The PDK used here is IHP SG13G2 with a modified .lib file: the timing, capacitance and power values were changed, while the .lef, .gds and wire RC files are unchanged. All results below are for the modified .lib, and differ from what the original PDK gives.

**src/rtl/seq_alu.sv**
```systemverilog
// Multi-cycle 16-bit ALU: single-cycle ADD/SUB, iterative shift-add MUL and
// restoring DIV, driven by a level start/done handshake.
module seq_alu #(
  parameter int WIDTH = 16
) (
  input  logic             clk,
  input  logic             reset,
  input  logic             start,
  input  logic [2:0]       opcode,
  input  logic [WIDTH-1:0] a,
  input  logic [WIDTH-1:0] b,
  output logic [WIDTH-1:0] result_low,
  output logic [WIDTH-1:0] result_high,
  output logic             done,
  output logic [1:0]       dbg_state_o
);

  // Handshake: start is a level request held until done is seen; done is a
  // level held until start is sampled low, after which the block returns to
  // IDLE and may accept again on the following edge.

  localparam int CW = $clog2(WIDTH);
  localparam logic [2:0] OP_ADD = 3'b000;
  localparam logic [2:0] OP_SUB = 3'b001;
  localparam logic [2:0] OP_MUL = 3'b010;
  localparam logic [2:0] OP_DIV = 3'b011;

  typedef enum logic [1:0] {
    S_IDLE = 2'd0,
    S_BUSY = 2'd1,
    S_DONE = 2'd2
  } state_t;

  state_t             state_q;
  logic [CW-1:0]      cnt_q;
  logic [2:0]         op_q;
  logic [WIDTH-1:0]   opb_q;
  logic [2*WIDTH-1:0] acc_q;

  logic [WIDTH:0]     sum_w;
  logic [WIDTH:0]     diff_w;
  logic [WIDTH-1:0]   fast_lo_d;
  logic [WIDTH-1:0]   fast_hi_d;
  logic               is_iter_d;

  logic [WIDTH:0]     mul_sum;
  logic [2*WIDTH-1:0] mul_next;
  logic [WIDTH:0]     div_shift;
  logic [WIDTH+1:0]   div_trial;
  logic [2*WIDTH-1:0] div_next;
  logic [2*WIDTH-1:0] acc_d;

  assign sum_w  = {1'b0, a} + {1'b0, b};
  assign diff_w = {1'b0, a} - {1'b0, b};

  always_comb begin
    fast_lo_d = '0;
    fast_hi_d = '0;
    is_iter_d = 1'b0;
    case (opcode)
      OP_ADD: begin
        fast_lo_d = sum_w[WIDTH-1:0];
        fast_hi_d = WIDTH'(sum_w[WIDTH]);
      end
      OP_SUB: begin
        fast_lo_d = diff_w[WIDTH-1:0];
        fast_hi_d = WIDTH'(diff_w[WIDTH]);
      end
      OP_MUL: is_iter_d = 1'b1;
      OP_DIV: begin
        if (b == '0) begin
          fast_lo_d = '1;
          fast_hi_d = a;
        end else begin
          is_iter_d = 1'b1;
        end
      end
      default: begin
        fast_lo_d = '0;
        fast_hi_d = '0;
      end
    endcase
  end

  // MUL: acc holds {partial product high, multiplier}; add then shift right.
  assign mul_sum  = {1'b0, acc_q[2*WIDTH-1:WIDTH]} +
                    (acc_q[0] ? {1'b0, opb_q} : {(WIDTH+1){1'b0}});
  assign mul_next = {mul_sum, acc_q[WIDTH-1:1]};

  // DIV: acc holds {remainder, dividend/quotient}; quotient bits enter at LSB.
  assign div_shift = {acc_q[2*WIDTH-1:WIDTH], acc_q[WIDTH-1]};
  assign div_trial = {1'b0, div_shift} - {2'b00, opb_q};
  assign div_next  = div_trial[WIDTH+1] ?
                     {div_shift[WIDTH-1:0], acc_q[WIDTH-2:0], 1'b0} :
                     {div_trial[WIDTH-1:0], acc_q[WIDTH-2:0], 1'b1};

  assign acc_d = (op_q == OP_DIV) ? div_next : mul_next;

  always_ff @(posedge clk or posedge reset) begin
    if (reset) begin
      state_q     <= S_IDLE;
      cnt_q       <= '0;
      op_q        <= '0;
      opb_q       <= '0;
      acc_q       <= '0;
      result_low  <= '0;
      result_high <= '0;
      done        <= 1'b0;
    end else begin
      case (state_q)
        S_IDLE: begin
          if (start) begin
            op_q  <= opcode;
            opb_q <= b;
            if (is_iter_d) begin
              acc_q   <= {{WIDTH{1'b0}}, a};
              cnt_q   <= '0;
              state_q <= S_BUSY;
            end else begin
              result_low  <= fast_lo_d;
              result_high <= fast_hi_d;
              done        <= 1'b1;
              state_q     <= S_DONE;
            end
          end
        end
        S_BUSY: begin
          acc_q <= acc_d;
          cnt_q <= cnt_q + CW'(1);
          if (cnt_q == CW'(WIDTH - 1)) begin
            result_low  <= acc_d[WIDTH-1:0];
            result_high <= acc_d[2*WIDTH-1:WIDTH];
            done        <= 1'b1;
            cnt_q       <= '0;
            state_q     <= S_DONE;
          end
        end
        S_DONE: begin
          if (!start) begin
            done    <= 1'b0;
            state_q <= S_IDLE;
          end
        end
        default: state_q <= S_IDLE;
      endcase
    end
  end

  assign dbg_state_o = state_q;

endmodule
```
**config.mk**
```make
export PLATFORM = ihp-sg13g2
export DESIGN_NAME = seq_alu
export DESIGN_NICKNAME = d
export VERILOG_FILES = /design/src/rtl/seq_alu.sv
export SDC_FILE = /design/constraint.sdc
export NUM_CORES = 1
export LEC_CHECK = 0
export BUFFER_PORTS_ARGS = -buffer_cell sg13g2_buf_2
export CAP_MARGIN = 25
export CORE_MARGIN = 20
export CORE_UTILIZATION = 45
export DETAILED_ROUTE_END_ITERATION = 12
export GPL_ROUTABILITY_DRIVEN = 1
export LIB_FILES = /design/modified/sg13g2_stdcell_typ_1p20V_25C.lib
export PLACE_DENSITY = 0.61
export SLEW_MARGIN = 20
export SYNTH_ARGS = -nofsm -noshare
export SYNTH_HDL_FRONTEND = slang
export SYNTH_SLANG_ARGS = --single-unit
```
**constraint.sdc**
```tcl
create_clock -name clk -period 3.6 [get_ports clk]
set_clock_uncertainty 0.2 [all_clocks]
set_input_delay 0.54 -clock clk [delete_from_list [all_inputs] [get_ports clk]]
set_output_delay 0.54 -clock clk [all_outputs]
set_load 0.1 [all_outputs]
```
**ihp-sg13g2_excerpts/config.mk**
```make
# Excerpt of ihp-sg13g2/config.mk
# The design's config.mk overrides what is set with ?=.
export DONT_USE_CELLS += \
sg13g2_lgcp_1 \
sg13g2_sighold \
sg13g2_slgcp_1 \
sg13g2_dfrbp_2
export IO_PLACER_V ?= Metal2
export IO_PLACER_H ?= Metal3
export CORE_MARGIN ?= 17.5
export PLACE_DENSITY ?= 0.65
export MIN_ROUTING_LAYER    ?= Metal2
export MAX_ROUTING_LAYER    ?= Metal5
```
**ihp-sg13g2_excerpts/tech.lef**
```lef
# Excerpt of ihp-sg13g2/lef/sg13g2_tech.lef
LAYER Metal1
  TYPE ROUTING ;
  DIRECTION HORIZONTAL ;
  PITCH 0.42 ;
  WIDTH 0.16 ;
END Metal1
LAYER Metal2
  TYPE ROUTING ;
  DIRECTION VERTICAL ;
  PITCH 0.48 ;
  WIDTH 0.20 ;
END Metal2
LAYER Metal3
  TYPE ROUTING ;
  DIRECTION HORIZONTAL ;
  PITCH 0.42 ;
  WIDTH 0.20 ;
END Metal3
LAYER Metal4
  TYPE ROUTING ;
  DIRECTION VERTICAL ;
  PITCH 0.48 ;
  WIDTH 0.20 ;
END Metal4
LAYER Metal5
  TYPE ROUTING ;
  DIRECTION HORIZONTAL ;
  PITCH 0.42 ;
  WIDTH 0.20 ;
END Metal5
# Excerpt of ihp-sg13g2/lef/sg13g2_stdcell.lef
SITE CoreSite
  CLASS CORE ;
  SIZE 0.48 BY 3.78 ;
END CoreSite
```
**ihp-sg13g2_excerpts/setRC.tcl**
```tcl
# Excerpt of ihp-sg13g2/setRC.tcl
# kohm/um and pF/um, for estimates until the routed wires are extracted.
set_layer_rc -layer Metal2 -resistance 2.53519E-03 -capacitance 1.69121E-04
set_layer_rc -layer Metal3 -resistance 1.54329E-03 -capacitance 1.82832E-04
set_layer_rc -layer Metal4 -resistance 6.31424E-04 -capacitance 1.66454E-04
set_layer_rc -layer Metal5 -resistance 6.84051E-04 -capacitance 8.57431E-05
set_wire_rc -signal -resistance 2.07259E-03 -capacitance 1.73072E-04
set_wire_rc -clock -resistance 2.48603E-03 -capacitance 1.44812E-04
```
**ihp-sg13g2_excerpts/modified/cells.lib**
```liberty
/* Modified .lib (not the original IHP SG13G2 values) */
/* Excerpt of the modified library that the flow read. It holds, for a selection of cell families,
   the type with the most instances after synthesis of the first run. Some cells of the worst setup
   path after synthesis of the first run are included. Delay tables are given for some arcs of that
   path, cut to the rows and columns near its slews and loads. Of an arc's conditions, only those
   that set its delay on the path are kept. Further tables are examples, with their first few index
   points only. Everything else is left out. */
/* /design/modified/sg13g2_stdcell_typ_1p20V_25C.lib (modified) */
library (sg13g2_stdcell_typ_1p20V_25C) {
  delay_model : table_lookup;
  capacitive_load_unit (1,pf);
  leakage_power_unit : "1pW";
  time_unit : "1ns";
  voltage_unit : "1V";
  nom_voltage : 1.2;
  power_lut_template (POWER_7x7ds1) {
    variable_1 : input_transition_time;
    variable_2 : total_output_net_capacitance;
  }
  lu_table_template (TIMING_DELAY_7x7ds1) {
    variable_1 : input_net_transition;
    variable_2 : total_output_net_capacitance;
  }
  power_lut_template (passive_POWER_7x1ds1) {
    variable_1 : input_transition_time;
  }
  cell (sg13g2_a21oi_1) {
    area : 9.072;
    cell_leakage_power : 175.15;
    pin (Y) {
      direction : "output";
      function : "!((A1*A2)+B1)";
      max_capacitance : 0.3;
    }
    pin (A1) {
      direction : "input";
      capacitance : 0.00394824;
    }
    pin (A2) {
      direction : "input";
      capacitance : 0.00399483;
    }
    pin (B1) {
      direction : "input";
      capacitance : 0.00377056;
    }
  }
  cell (sg13g2_a221oi_1) {
    area : 14.5152;
    pin (Y) {
      direction : "output";
      function : "!((A1*A2)+(B1*B2)+C1)";
      max_capacitance : 0.3;
      timing () {
        related_pin : "B1";
        timing_sense : negative_unate;
        timing_type : combinational;
        when : "(A1 * !A2 * B2 * !C1)";
        cell_rise (TIMING_DELAY_7x7ds1) {
          index_1 ("0.0186, 0.0966");
          index_2 ("0.001, 0.0234");
          values ( \
            "0.0878008, 0.272533", \
            "0.112337, 0.299874" \
          );
        }
      }
    }
    pin (A1) {
      direction : "input";
      capacitance : 0.00388618;
    }
    pin (A2) {
      direction : "input";
      capacitance : 0.00393324;
    }
    pin (B1) {
      direction : "input";
      capacitance : 0.00383113;
    }
    pin (B2) {
      direction : "input";
      capacitance : 0.00395697;
    }
    pin (C1) {
      direction : "input";
      capacitance : 0.00374123;
    }
  }
  cell (sg13g2_and2_1) {
    area : 9.072;
    cell_leakage_power : 123.849;
    pin (X) {
      direction : "output";
      function : "(A*B)";
      max_capacitance : 0.3;
    }
    pin (A) {
      direction : "input";
      capacitance : 0.00322905;
    }
    pin (B) {
      direction : "input";
      capacitance : 0.00322087;
    }
  }
  cell (sg13g2_and4_1) {
    area : 14.5152;
    pin (X) {
      direction : "output";
      function : "(A*B*C*D)";
      max_capacitance : 0.3;
      timing () {
        related_pin : "B";
        timing_sense : positive_unate;
        timing_type : combinational;
        cell_rise (TIMING_DELAY_7x7ds1) {
          index_1 ("0.0186, 0.0966, 0.174");
          index_2 ("0.001, 0.0234");
          values ( \
            "0.112273, 0.185501", \
            "0.1382, 0.21168", \
            "0.158893, 0.233658" \
          );
        }
      }
    }
    pin (A) {
      direction : "input";
      capacitance : 0.00300961;
    }
    pin (B) {
      direction : "input";
      capacitance : 0.00316965;
    }
    pin (C) {
      direction : "input";
      capacitance : 0.00316381;
    }
    pin (D) {
      direction : "input";
      capacitance : 0.00317392;
    }
  }
  cell (sg13g2_buf_1) {
    area : 7.2576;
    cell_leakage_power : 124.658;
    pin (X) {
      direction : "output";
      function : "A";
      max_capacitance : 0.3;
    }
    pin (A) {
      direction : "input";
      capacitance : 0.0026708;
    }
  }
  cell (sg13g2_buf_2) {
    area : 9.072;
    pin (X) {
      direction : "output";
      function : "A";
      max_capacitance : 0.6;
      timing () {
        related_pin : "A";
        timing_sense : positive_unate;
        timing_type : combinational;
        cell_fall (TIMING_DELAY_7x7ds1) {
          index_1 ("0.0186, 0.0966, 0.174");
          index_2 ("0.001, 0.0468");
          values ( \
            "0.0567744, 0.113988", \
            "0.0905157, 0.148939", \
            "0.112699, 0.172894" \
          );
        }
      }
    }
    pin (A) {
      direction : "input";
      capacitance : 0.00309073;
    }
  }
  cell (sg13g2_dfrbpq_1) {
    area : 48.9888;
    cell_leakage_power : 735.143;
    pin (Q) {
      direction : "output";
      function : "IQ";
      max_capacitance : 0.3;
      timing () {
        related_pin : "CLK";
        timing_sense : non_unate;
        timing_type : rising_edge;
        cell_rise (TIMING_DELAY_7x7ds1) {
          index_1 ("0.0186, 0.0966, 0.174");
          index_2 ("0.001, 0.0234");
          values ( \
            "0.0969134, 0.137365", \
            "0.120207, 0.161015", \
            "0.136122, 0.176855" \
          );
        }
      }
    }
    pin (CLK) {
      direction : "input";
      capacitance : 0.00252041;
      internal_power () {
        rise_power (passive_POWER_7x1ds1) {
          index_1 ("0.0186, 0.0966");
          values ( \
            "0.0219831, 0.0212144" \
          );
        }
      }
    }
    pin (D) {
      direction : "input";
      capacitance : 0.00129185;
    }
    pin (RESET_B) {
      direction : "input";
      capacitance : 0.00462886;
    }
    ff (IQ,IQN) {
      clear : "RESET_B'";
      clocked_on : "CLK";
      next_state : "D";
    }
  }
  cell (sg13g2_inv_1) {
    area : 5.4432;
    cell_leakage_power : 117.816;
    pin (Y) {
      direction : "output";
      function : "!(A)";
      max_capacitance : 0.3;
      timing () {
        related_pin : "A";
        timing_sense : negative_unate;
        timing_type : combinational;
        cell_rise (TIMING_DELAY_7x7ds1) {
          index_1 ("0.0186, 0.0966");
          index_2 ("0.001, 0.0234, 0.039");
          values ( \
            "0.0205647, 0.0848969, 0.128137", \
            "0.0398334, 0.127379, 0.172342" \
          );
        }
      }
    }
    pin (A) {
      direction : "input";
      capacitance : 0.00344094;
    }
  }
  cell (sg13g2_mux2_1) {
    area : 18.144;
    cell_leakage_power : 280.826;
    pin (X) {
      direction : "output";
      function : "(!S*A0)+(S*A1)";
      max_capacitance : 0.3;
      timing () {
        related_pin : "S";
        timing_sense : negative_unate;
        timing_type : combinational;
        when : "(A0 * !A1)";
        cell_fall (TIMING_DELAY_7x7ds1) {
          index_1 ("0.0186, 0.0966");
          index_2 ("0.001, 0.0234, 0.039");
          values ( \
            "0.099797, 0.147372, 0.173384", \
            "0.123834, 0.171358, 0.197457" \
          );
        }
      }
    }
    pin (A0) {
      direction : "input";
      capacitance : 0.00247469;
    }
    pin (A1) {
      direction : "input";
      capacitance : 0.0025673;
    }
    pin (S) {
      direction : "input";
      capacitance : 0.00449478;
    }
  }
  cell (sg13g2_nand2_1) {
    area : 7.2576;
    cell_leakage_power : 73.9335;
    pin (Y) {
      direction : "output";
      function : "!(A*B)";
      max_capacitance : 0.3;
      internal_power () {
        related_pin : "B";
        rise_power (POWER_7x7ds1) {
          index_1 ("0.0186, 0.0966, 0.174");
          index_2 ("0.001, 0.0234, 0.039");
          values ( \
            "0.00253196, 0.00272346, 0.00269143", \
            "0.00233394, 0.00254677, 0.00255351", \
            "0.00248495, 0.00246672, 0.00251489" \
          );
        }
      }
    }
    pin (A) {
      direction : "input";
      capacitance : 0.00328996;
    }
    pin (B) {
      direction : "input";
      capacitance : 0.00339506;
    }
  }
  cell (sg13g2_nand4_1) {
    area : 10.8864;
    pin (Y) {
      direction : "output";
      function : "!(A*B*C*D)";
      max_capacitance : 0.3;
      timing () {
        related_pin : "C";
        timing_sense : negative_unate;
        timing_type : combinational;
        cell_rise (TIMING_DELAY_7x7ds1) {
          index_1 ("0.0186, 0.0966, 0.174");
          index_2 ("0.001, 0.0234");
          values ( \
            "0.0367583, 0.107661", \
            "0.071159, 0.155751", \
            "0.0910912, 0.195106" \
          );
        }
      }
    }
    pin (A) {
      direction : "input";
      capacitance : 0.00327297;
    }
    pin (B) {
      direction : "input";
      capacitance : 0.00343179;
    }
    pin (C) {
      direction : "input";
      capacitance : 0.00345314;
    }
    pin (D) {
      direction : "input";
      capacitance : 0.00341925;
    }
  }
  cell (sg13g2_nor2_1) {
    area : 7.2576;
    cell_leakage_power : 83.7527;
    pin (Y) {
      direction : "output";
      function : "!(A+B)";
      max_capacitance : 0.3;
      timing () {
        related_pin : "A";
        timing_sense : negative_unate;
        timing_type : combinational;
        cell_rise (TIMING_DELAY_7x7ds1) {
          index_1 ("0.0186, 0.0966");
          index_2 ("0.001, 0.0234");
          values ( \
            "0.0268467, 0.110667", \
            "0.0419908, 0.130586" \
          );
        }
      }
    }
    pin (A) {
      direction : "input";
      capacitance : 0.00264539;
    }
    pin (B) {
      direction : "input";
      capacitance : 0.00253958;
    }
  }
  cell (sg13g2_o21ai_1) {
    area : 9.072;
    cell_leakage_power : 124.107;
    pin (Y) {
      direction : "output";
      function : "!((A1+A2)*B1)";
      max_capacitance : 0.3;
      timing () {
        related_pin : "A1";
        timing_sense : negative_unate;
        timing_type : combinational;
        cell_fall (TIMING_DELAY_7x7ds1) {
          index_1 ("0.174, 0.3294, 0.6408");
          index_2 ("0.001, 0.0234");
          values ( \
            "0.0665156, 0.152661", \
            "0.0824878, 0.188366", \
            "0.101818, 0.243059" \
          );
        }
      }
      internal_power () {
        related_pin : "B1";
        rise_power (POWER_7x7ds1) {
          index_1 ("0.0186, 0.0966");
          index_2 ("0.001, 0.0234");
          values ( \
            "0.00215767, 0.00281199", \
            "0.00196227, 0.00251127" \
          );
        }
      }
    }
    pin (A1) {
      direction : "input";
      capacitance : 0.00350641;
    }
    pin (A2) {
      direction : "input";
      capacitance : 0.00347422;
    }
    pin (B1) {
      direction : "input";
      capacitance : 0.00333802;
    }
  }
  cell (sg13g2_or2_1) {
    area : 9.072;
    cell_leakage_power : 121.789;
    pin (X) {
      direction : "output";
      function : "(A+B)";
      max_capacitance : 0.3;
    }
    pin (A) {
      direction : "input";
      capacitance : 0.00293781;
    }
    pin (B) {
      direction : "input";
      capacitance : 0.00273357;
    }
  }
  cell (sg13g2_or3_1) {
    area : 12.7008;
    pin (X) {
      direction : "output";
      function : "(A+B+C)";
      max_capacitance : 0.3;
      timing () {
        related_pin : "C";
        timing_sense : positive_unate;
        timing_type : combinational;
        cell_rise (TIMING_DELAY_7x7ds1) {
          index_1 ("0.0966, 0.174");
          index_2 ("0.001, 0.0234, 0.039");
          values ( \
            "0.0926472, 0.159668, 0.203109", \
            "0.11542, 0.183625, 0.2273" \
          );
        }
      }
    }
    pin (A) {
      direction : "input";
      capacitance : 0.00308713;
    }
    pin (B) {
      direction : "input";
      capacitance : 0.00300788;
    }
    pin (C) {
      direction : "input";
      capacitance : 0.00285967;
    }
  }
  cell (sg13g2_xnor2_1) {
    area : 14.5152;
    cell_leakage_power : 348.633;
    pin (Y) {
      direction : "output";
      function : "!(A^B)";
      max_capacitance : 0.3;
      timing () {
        related_pin : "A";
        timing_sense : non_unate;
        timing_type : combinational;
        cell_rise (TIMING_DELAY_7x7ds1) {
          index_1 ("0.0186, 0.0966");
          index_2 ("0.001, 0.0234, 0.039");
          values ( \
            "0.0484125, 0.165909, 0.245949", \
            "0.0729246, 0.194539, 0.274902" \
          );
        }
      }
    }
    pin (A) {
      direction : "input";
      capacitance : 0.00719589;
    }
    pin (B) {
      direction : "input";
      capacitance : 0.00651304;
    }
  }
}
```
(results with the modified .lib)
# Use of the excerpt's cells after synthesis of the first run
# cell_type count area_um2
set synth_cells_by_type {}
lappend synth_cells_by_type {nand2_1 126 914.5}
lappend synth_cells_by_type {o21ai_1 119 1079.6}
lappend synth_cells_by_type {a21oi_1 100 907.2}
lappend synth_cells_by_type {dfrbpq_1 90 4409.0}
lappend synth_cells_by_type {nor2_1 85 616.9}
lappend synth_cells_by_type {buf_1 70 508.0}
lappend synth_cells_by_type {xnor2_1 55 798.3}
lappend synth_cells_by_type {inv_1 50 272.2}
lappend synth_cells_by_type {mux2_1 48 870.9}
lappend synth_cells_by_type {a221oi_1 21 304.8}
lappend synth_cells_by_type {and2_1 16 145.2}
lappend synth_cells_by_type {or2_1 16 145.2}
lappend synth_cells_by_type {buf_2 15 136.1}
lappend synth_cells_by_type {nand4_1 9 98.0}
lappend synth_cells_by_type {and4_1 5 72.6}
lappend synth_cells_by_type {or3_1 2 25.4}
lappend synth_cells_by_type {{other types (19)} 218 2423.4}
lappend synth_cells_by_type {total 1045 13727.1}

# Worst setup path after synthesis of the first run, arc by arc
# Ideal clock, no wire load.
dict set report synth_path_start {
  kind {input-to-reg}
  input_arrival_ns 0.5400
}
# cell_type arc edges in_slew_ns fanout load_cap_pF arc_delay_ns out_arrival_ns
set synth_path_arcs {}
lappend synth_path_arcs {buf_2 A->X fall->fall 0.0000 8 0.0302 0.0850 0.6250}
lappend synth_path_arcs {nand2b_1 A_N->Y fall->fall 0.0535 3 0.0118 0.1358 0.7608}
lappend synth_path_arcs {a221oi_1 A2->Y fall->rise 0.0920 3 0.0098 0.2081 0.9689}
lappend synth_path_arcs {o21ai_1 A1->Y rise->fall 0.1761 1 0.0033 0.0757 1.0446}
lappend synth_path_arcs {nand4_1 C->Y fall->rise 0.0427 2 0.0061 0.0646 1.1092}
lappend synth_path_arcs {a21o_1 B1->X rise->rise 0.0653 2 0.0069 0.0836 1.1929}
lappend synth_path_arcs {nand3_1 A->Y rise->fall 0.0401 3 0.0097 0.1157 1.3086}
lappend synth_path_arcs {nand4_1 D->Y fall->rise 0.1188 1 0.0032 0.0895 1.3980}
lappend synth_path_arcs {and4_1 B->X rise->rise 0.0621 1 0.0031 0.1338 1.5318}
lappend synth_path_arcs {buf_2 A->X rise->rise 0.0350 5 0.0187 0.0847 1.6165}
lappend synth_path_arcs {mux2_1 S->X rise->fall 0.0463 1 0.0038 0.1144 1.7309}
lappend synth_path_arcs {a221oi_1 B1->Y fall->rise 0.0280 1 0.0030 0.1071 1.8380}
lappend synth_path_arcs {or3_1 C->X rise->rise 0.1036 1 0.0013 0.0956 1.9335}
dict set report synth_path_end {
  t_arrival_ns 1.9335
  required_time_ns 3.3283
  slack_ns 1.3948
}

(results with the modified .lib)
==> summary.md, run 1 <==
| Metric | Value |
|---|---|
| Post-synthesis sequential area ratio | 32.12% |
| DRC violations left | 0 |
| CP Max Fanout | 8 |
| Failing checks | hold timing, fanout limit |
| CTS tree | done |
| Share of cells above drive strength 1 | 9.115% |
| Post-synthesis register bit count | 90 |
| Hold endpoint | result_low[7] |
| Initial antenna violation count | 0 |
| Worst-skew pair later-pin latency | 0.30 ns |
| Post-CTS Resized | 0 |
| Antenna-violating nets left | 0 |
| Hold Crit Class | reg -> reg |
| Final min period | between 2 and 2.5 ns |
| Deepest clock path buffer count | 2 |
| Slew Limit Fails | 0 |
| Syn Nets | 1083 |
| GRT overflow | 0 |
| Hold_ws | -0.0009142 ns |
| Setup TNS Final | 0 ns |
| Port Buffer Count | 72 |
| Post-synth cell types | 35 |
| Slew headroom | 79.86% |
| GRT Overall Usage | 9.525% |
| Total chip power | 8.502 mW |
| Pre-CTS WS | 1.008 ns |
| Pwr Density | about 560 nW/µm² |
| Routed length per instance | 28.38 µm |
| Hold Startpoint | result_low[7] |
| Cells after Synth | roughly 1000 |
| Max_cap viols | 0 |
| First-pass GRT wire length | 50.67 mm |
| Outcome | complete, but fails checks |
| WL Metal4 | 1.100 mm |
| Critical path type | reg -> reg |
| Final worst slack | 1.234 ns |
| Synth-to-layout area growth | 10.40% |
| Max-fanout violation count | 1 |
| Arr. time, crit path | 2.39 ns |
| Final Wtd Congestion | 0.5350 |
| Dominant cells by area after synthesis | dfrbpq_1 32%, o21ai_1 7.9%, nand2_1 6.7% |
| Syn Area/Cell | approximately 13 µm² |
| H-Tree Depth | 4 |
| Hold Path Stages | 2 |
| Top-area cell type share of the netlist area | 32.12% |
| Worst vdd ir | between 10 and 15 mV |
| Crit path launch type | flop |
| Crit end category | flop |
| CTS Root Cell | buf_8 |
| CP required | between 3 and 4 ns |
| Worst Max-Slew Pin Slew | 0.5050 ns |
| Rows | 45 |
| # Taps | 0 |
| Metal3 WL | 15.07 mm |
| Highest metal used | Metal4 |
| Die area | 46080 µm² |
| Number of global-route vias before repair | approximately 7600 |
| FF-to-FF End | result_high[1] |
| R2R setup slack | around 1.2 ns |
| First-pass detailed-route iteration total | 4 |
| Reg2Reg Depth | 14 |
| Part of the cycle the worst path needs | ~66% |
| Clk sinks | 90 |
| Vias | 7420 |
| Initial Util | approximately 46% |
| Maximum clock frequency | about 420 MHz |
| Final setup violation count | 0 |
| Die Y | 214.7 µm |
| Largest net degree at the start of global routing | 17 |
| Hpwl dp | roughly 26 mm |
| Drt via density | 6.503 |
| Biggest area consumer among synthesized cells | dfrbpq_1 |
| Final Hold Vio Count | 5 |
| Core area | 29640 µm² |
| Nets@finish | 1175 |
| Initial DRC Count | 346 |
| YS warnings | 1 |
| Ant diodes | 0 |
| Routed WL | 32.38 mm |
| I/O pin cnt | between 70 and 80 |
| Num CTS Buffers | 17 |
| Worst-path clk slew | 0.03 ns |
| RR Startpoint | acc_q[15] |
| Leak | 1634 nW |
| Cell area after synthesis | 13730 µm² |
| RSZ-0062 raised after global routing | false |
| Wl on Metal2 | approximately 16 mm |
| Die X | 214.7 µm |
cells by family after synthesis:
family / count (synthesis) / share of synthesized area (%)
xor gates and xnor gates: 75 / 7.931
and+or+nand+nor: 400 / 24.98
AOI/OAI and AO/OA: 286 / 20.76
muxes: 48 / 6.344
buffers and inverters: 146 / 7.864
DFF: 90 / 32.12
placed cells by master, fill, tap and decap left out:
cell,Yosys,final
a21o_1,28,28
a22oi_1,16,16
buf_2,15,74
nand2b_2,2,2
nand3_1,31,31
and2_1,16,16
buf_8,2,1
nor4_1,12,12
nor2b_1,20,20
nand2b_1,24,24
inv_2,2,2
nor3_1,31,31
dfrbpq_1,90,90
a21oi_2,2,2
xnor2_1,55,55
or4_1,1,1
a21oi_1,100,100
xor2_1,20,20
and3_1,10,10
nand4_1,9,9
dlygate4sd3_1,0,9
mux2_1,48,48
inv_1,50,50
or3_1,2,2
o21ai_1,119,119
and4_1,5,5
nand2_1,126,126
buf_1,70,90
a221oi_1,21,21
nand3b_1,3,3
and3_2,1,1
buf_16,0,16
nor4_2,3,3
nor2_1,85,85
or2_1,16,16
nand2_2,3,3
metal layers:
metal / vias up / GRT usage (%)
Metal5: - / 0
Metal4: 0 / 0.2224
Metal3: 163 / 15.86
Metal2: 3432 / 22.75
Metal1: 3825 / -
sequential cells by signal, summed over array words and instances (netlist names):
signal and count:
acc_q 32, cnt_q 4, dbg_state_o 2, done 1
op_q 3, opb_q 16, result_high 16, result_low 16
Yosys cell counts (all sizes together):
master,n
o21ai,119
nor4,15
buf,94
a21o,28
nor2b,20
mux2,48
and4,5
nand2,129
or2,16
and3,11
and2,16
a221oi,21
a22oi,16
nand3,31
or4,1
inv,52
nand4,9
nor3,31
or3,2
nand2b,26
dfrbpq,90
xor2,20
nor2,85
nand3b,3
a21oi,102
xnor2,55
power by group:
group / internal (mW) / switching [mW]
sequential: 3.87 / 0.313
clock: 0.733 / 0.325
combinational: 1.41 / 1.85
total: 6.01 / 2.49
through the flow:
stage | area [µm²] | cells | util [%]
floorplan | 13730 | 1045 | -
global placement | 14220 | 1109 | 47.96
detailed placement | 14220 | 1109 | 47.96
CTS | 15160 | 1141 | 51.14
global route | 15160 | 1141 | 51.14
finish | 15160 | 1141 | 51.14
critical path: stages, from the launching register on:
cell and delay (ns):
dfrbpq_1 0.14, nand2b_2 0.16, a221oi_1 0.20, o21ai_1 0.09, a221oi_1 0.24, o21ai_1 0.15, o21ai_1 0.21, a21oi_2 0.13
buf_1 0.17, buf_1 0.14, nand3_1 0.07, nand3b_1 0.11, and2_1 0.11, a21oi_1 0.12, o21ai_1 0.06
layout make-up:
type                            count  area, µm²
Fill cell                        1792      14480
Multi-Input combinational cell    809       8239
Sequential cell                    90       4409
Timing Repair Buffer              167       1428
Clock buffer                       23      792.9
Inverter                           52      286.7
worst max path at each step:
stage / startpoint / to / slack [ns] / cells after the start
final: acc_q[15] / result_high[1] / 1.23 / 14
after global routing: opb_q[0] / result_high[1] / 1.02 / 14
after CTS: opb_q[0] / result_high[1] / 1.24 / 14
after detailed placement: b[12] / result_low[15] / 1.01 / 11
after global placement: b[13] / result_low[15] / 1.05 / 11
after floorplan: a[0] / result_low[15] / 1.39 / 13
timing repair:
action	CTS	global route
setup buffers	0	0
endpoints found under the hold margin	9	0
hold buffers	9	0
Note: power is estimated with default switching activity, not from simulation.
==> run 2, diff against run 1 <==
--- a/config.mk
+++ b/config.mk
@@ -12,7 +12,7 @@
 export DETAILED_ROUTE_END_ITERATION = 12
 export GPL_ROUTABILITY_DRIVEN = 1
 export LIB_FILES = /design/modified/sg13g2_stdcell_typ_1p20V_25C.lib
-export PLACE_DENSITY = 0.61
+export PLACE_DENSITY = 0.64
 export SLEW_MARGIN = 20
 export SYNTH_ARGS = -nofsm -noshare
 export SYNTH_HDL_FRONTEND = slang
==> constraint.sdc (replaced) <==
create_clock -name clk -period 2.09 [get_ports clk]
set_clock_uncertainty 0.2 [all_clocks]
set_input_delay 0.3135 -clock clk [delete_from_list [all_inputs] [get_ports clk]]
set_output_delay 0.3135 -clock clk [all_outputs]
set_load 0.1 [all_outputs]
(results with the modified .lib)
==> summary.md, run 2 (synthesis results as in run 1) <==
| Metric | Value |
|---|---|
| Outcome | complete, but fails checks |
| Failing checks | hold timing, fanout limit |
| Vias | 8040 |
| Ant diodes | 0 |
| Hold Startpoint | acc_q[21] |
| Worst-path clk slew | around 0.03 ns |
| Max-fanout violation count | 1 |
| Largest net degree at the start of global routing | 17 |
| GRT Overall Usage | around a tenth |
| CP Max Fanout | 8 |
| Fillcell total | 1787 |
| Setup TNS Final | 0 ns |
| Rows | 45 |
| RR Startpoint | acc_q[15] |
| Metal4 Usage GRT | 0.07736% |
| R2R setup slack | 0.08 ns |
| Num CTS Buffers | 17 |
| Slew Limit Fails | 0 |
| Hold_ws | -0.004129 ns |
| Cell Chain, Critical Path | nand2b_2, a221oi_1, o21ai_1, a221oi_1, o21ai_1, o21ai_1, buf_2, a21oi_2, buf_8, buf_8, nand3_1, nand3b_1, and2_2, a21oi_2, o21ai_1 |
| Final min period | 2.010 ns |
| Slew headroom | 80.27% |
| CP top delay family | compound AO/OA/AOI/OAI gates |
| H-Tree Depth | 4 |
| Die area | 46080 µm² |
| Drt via density | 6.432 |
| Initial Util | between 40% and 50% |
| DRC violations left | 0 |
| Clk sinks | 90 |
| # Taps | 0 |
| Crit path launch type | flop |
| GR Layer Usage Metal2 | 23.51% |
| Pwr Density | 930.2 nW/µm² |
| CP required | 2.12 ns |
| Reg2Reg Depth | 15 |
| Most frequent cells in the layout | 167 x buf_1, 126 x nand2_1, 119 x o21ai_1 |
| FF-to-FF End | result_high[1] |
| Non-filler instance count after layout | 1250 |
| Part of the cycle the worst path needs | 96.18% |
| Initial DRC Count | between 300 and 400 |
| Worst-skew pair later-pin latency | 0.31 ns |
| Metal3 GRT Util | 16.72% |
| Crit end category | flop |
| Final setup violation count | 0 |
| Hold Path Stages | 2 |
| Die X | 214.7 µm |
| CTS tree | done |
| Number of global-route vias before repair | 7855 |
| Slowest CP cell | a221oi_1 |
| Deepest clock path buffer count | 2 |
| Commonest non-fill, non-tap cell in the layout | buf_1 |
| Max_cap viols | 0 |
| Final Hold Vio Count | 4 |
| Nets@finish | around 1300 |
| First-pass GRT wire length | 52.14 mm |
| Die Y | 214.7 µm |
| Worst Max-Slew Pin Slew | 0.4946 ns |
| Busiest grt layer | Metal2 |
| Crit path top cell by count | o21ai_1 |
| CTS Root Cell | buf_8 |
| Largest reg by FF count | acc_q |
| Synth-to-layout area growth | 17.94% |
| Initial antenna violation count | 0 |
| Share of cells above drive strength 1 | between 10% and 20% |
| First-pass detailed-route iteration total | 5 |
| Final Wtd Congestion | 0.5092 |
| Worst vdd ir | ~17 mV |
| Critical Path Max Stage Delay | 0.20 ns |
| Arr. time, crit path | around 2 ns |
| Hold Crit Class | reg -> reg |
| Hold endpoint | acc_q[21] |
| I/O pin cnt | between 70 and 80 |
| Hpwl dp | 27.93 mm |
| CP bufs+invs | 3 |
| Register area | 4414 µm² |
| Critical path type | reg -> reg |
| Routed length per instance | 27.64 µm |
| Antenna-violating nets left | 0 |
| Placed insts | ~1200 |
| Multi-input gate area | 8297 µm² |
| Largest register FFs | 32 |
| GRT overflow | 0 |
| Leak | 1501 nW |
| Core area | 29640 µm² |
| Maximum clock frequency | 497.5 MHz |
| Port Buffer Count | 72 |
| Routed WL | approximately 35 mm |
[run 2: final cells by class]
cell class,instances,area share (%)
Multi-Input combinational cell,809,51.25
Sequential cell,90,27.27
Timing Repair Buffer,276,14.82
Clock buffer,23,4.897
Inverter,52,1.771
[run 2: where the power goes]
| group | internal (mW) | total (mW) | switching [mW] |
|---|---|---|---|
| Combinational | 2.68 | 6.03 | 3.36 |
| Sequential | 6.68 | 7.19 | 0.514 |
| Clock | 1.26 | 1.83 | 0.569 |
| Total | 10.6 | 15.1 | 4.44 |
[run 2: per-stage QoR]
stage	power, mW	util [%]	hold slack, ns	setup slack [ns]	instance area [µm²]
3_5_place_dp	13.00	50.63	-0.01056	-0.05846	15010
5_1_grt	15.63	54.63	0.003994	-0.02123	16190
2_1_floorplan	11.75	-	-0.02986	0.1113	13730
4_1_cts	14.92	54.13	0.0002967	0.03268	16040
3_3_place_gp	12.95	50.63	-0.02183	-0.05673	15010
6_report	15.06	54.63	-0.004129	0.07977	16190
[run 2: repair_timing]
| item | CTS | global route |
|---|---|---|
| gates resized for setup | 0 | 20 |
| hold buffers | 14 | 0 |
| endpoints found under the setup margin | 1 | 14 |
| gates cloned | 0 | 0 |
| pin swaps | 1 | 18 |
| endpoints found under the hold margin | 14 | 0 |
| setup buffers | 2 | 7 |
[run 2: worst reg2reg max path, stage delays in order (launching register included)]
cell	delay, ns
dfrbpq_2	0.12
nand2b_2	0.14
a221oi_1	0.20
o21ai_1	0.10
a221oi_1	0.20
o21ai_1	0.09
o21ai_1	0.11
buf_2	0.11
a21oi_2	0.07
buf_8	0.10
buf_8	0.08
nand3_1	0.05
nand3b_1	0.11
and2_2	0.12
a21oi_2	0.10
o21ai_1	0.06
[run 2: worst max path at each step]
stage,from,to,slack (ns),cells past startpoint
floorplan,a[0],result_low[15],0.11,13
global placement,b[4],result_low[15],-0.06,14
detailed placement,b[2],result_low[15],-0.06,14
CTS,acc_q[15],result_high[1],0.03,14
global route,b[1],result_low[15],-0.02,14
finish,acc_q[15],result_high[1],0.08,15
[run 2: per-layer routing]
layer	share of wire, %	wire, µm
Metal3	47	16220
Metal5	0.47	161
Metal2	49	16770
Metal4	4.0	1399
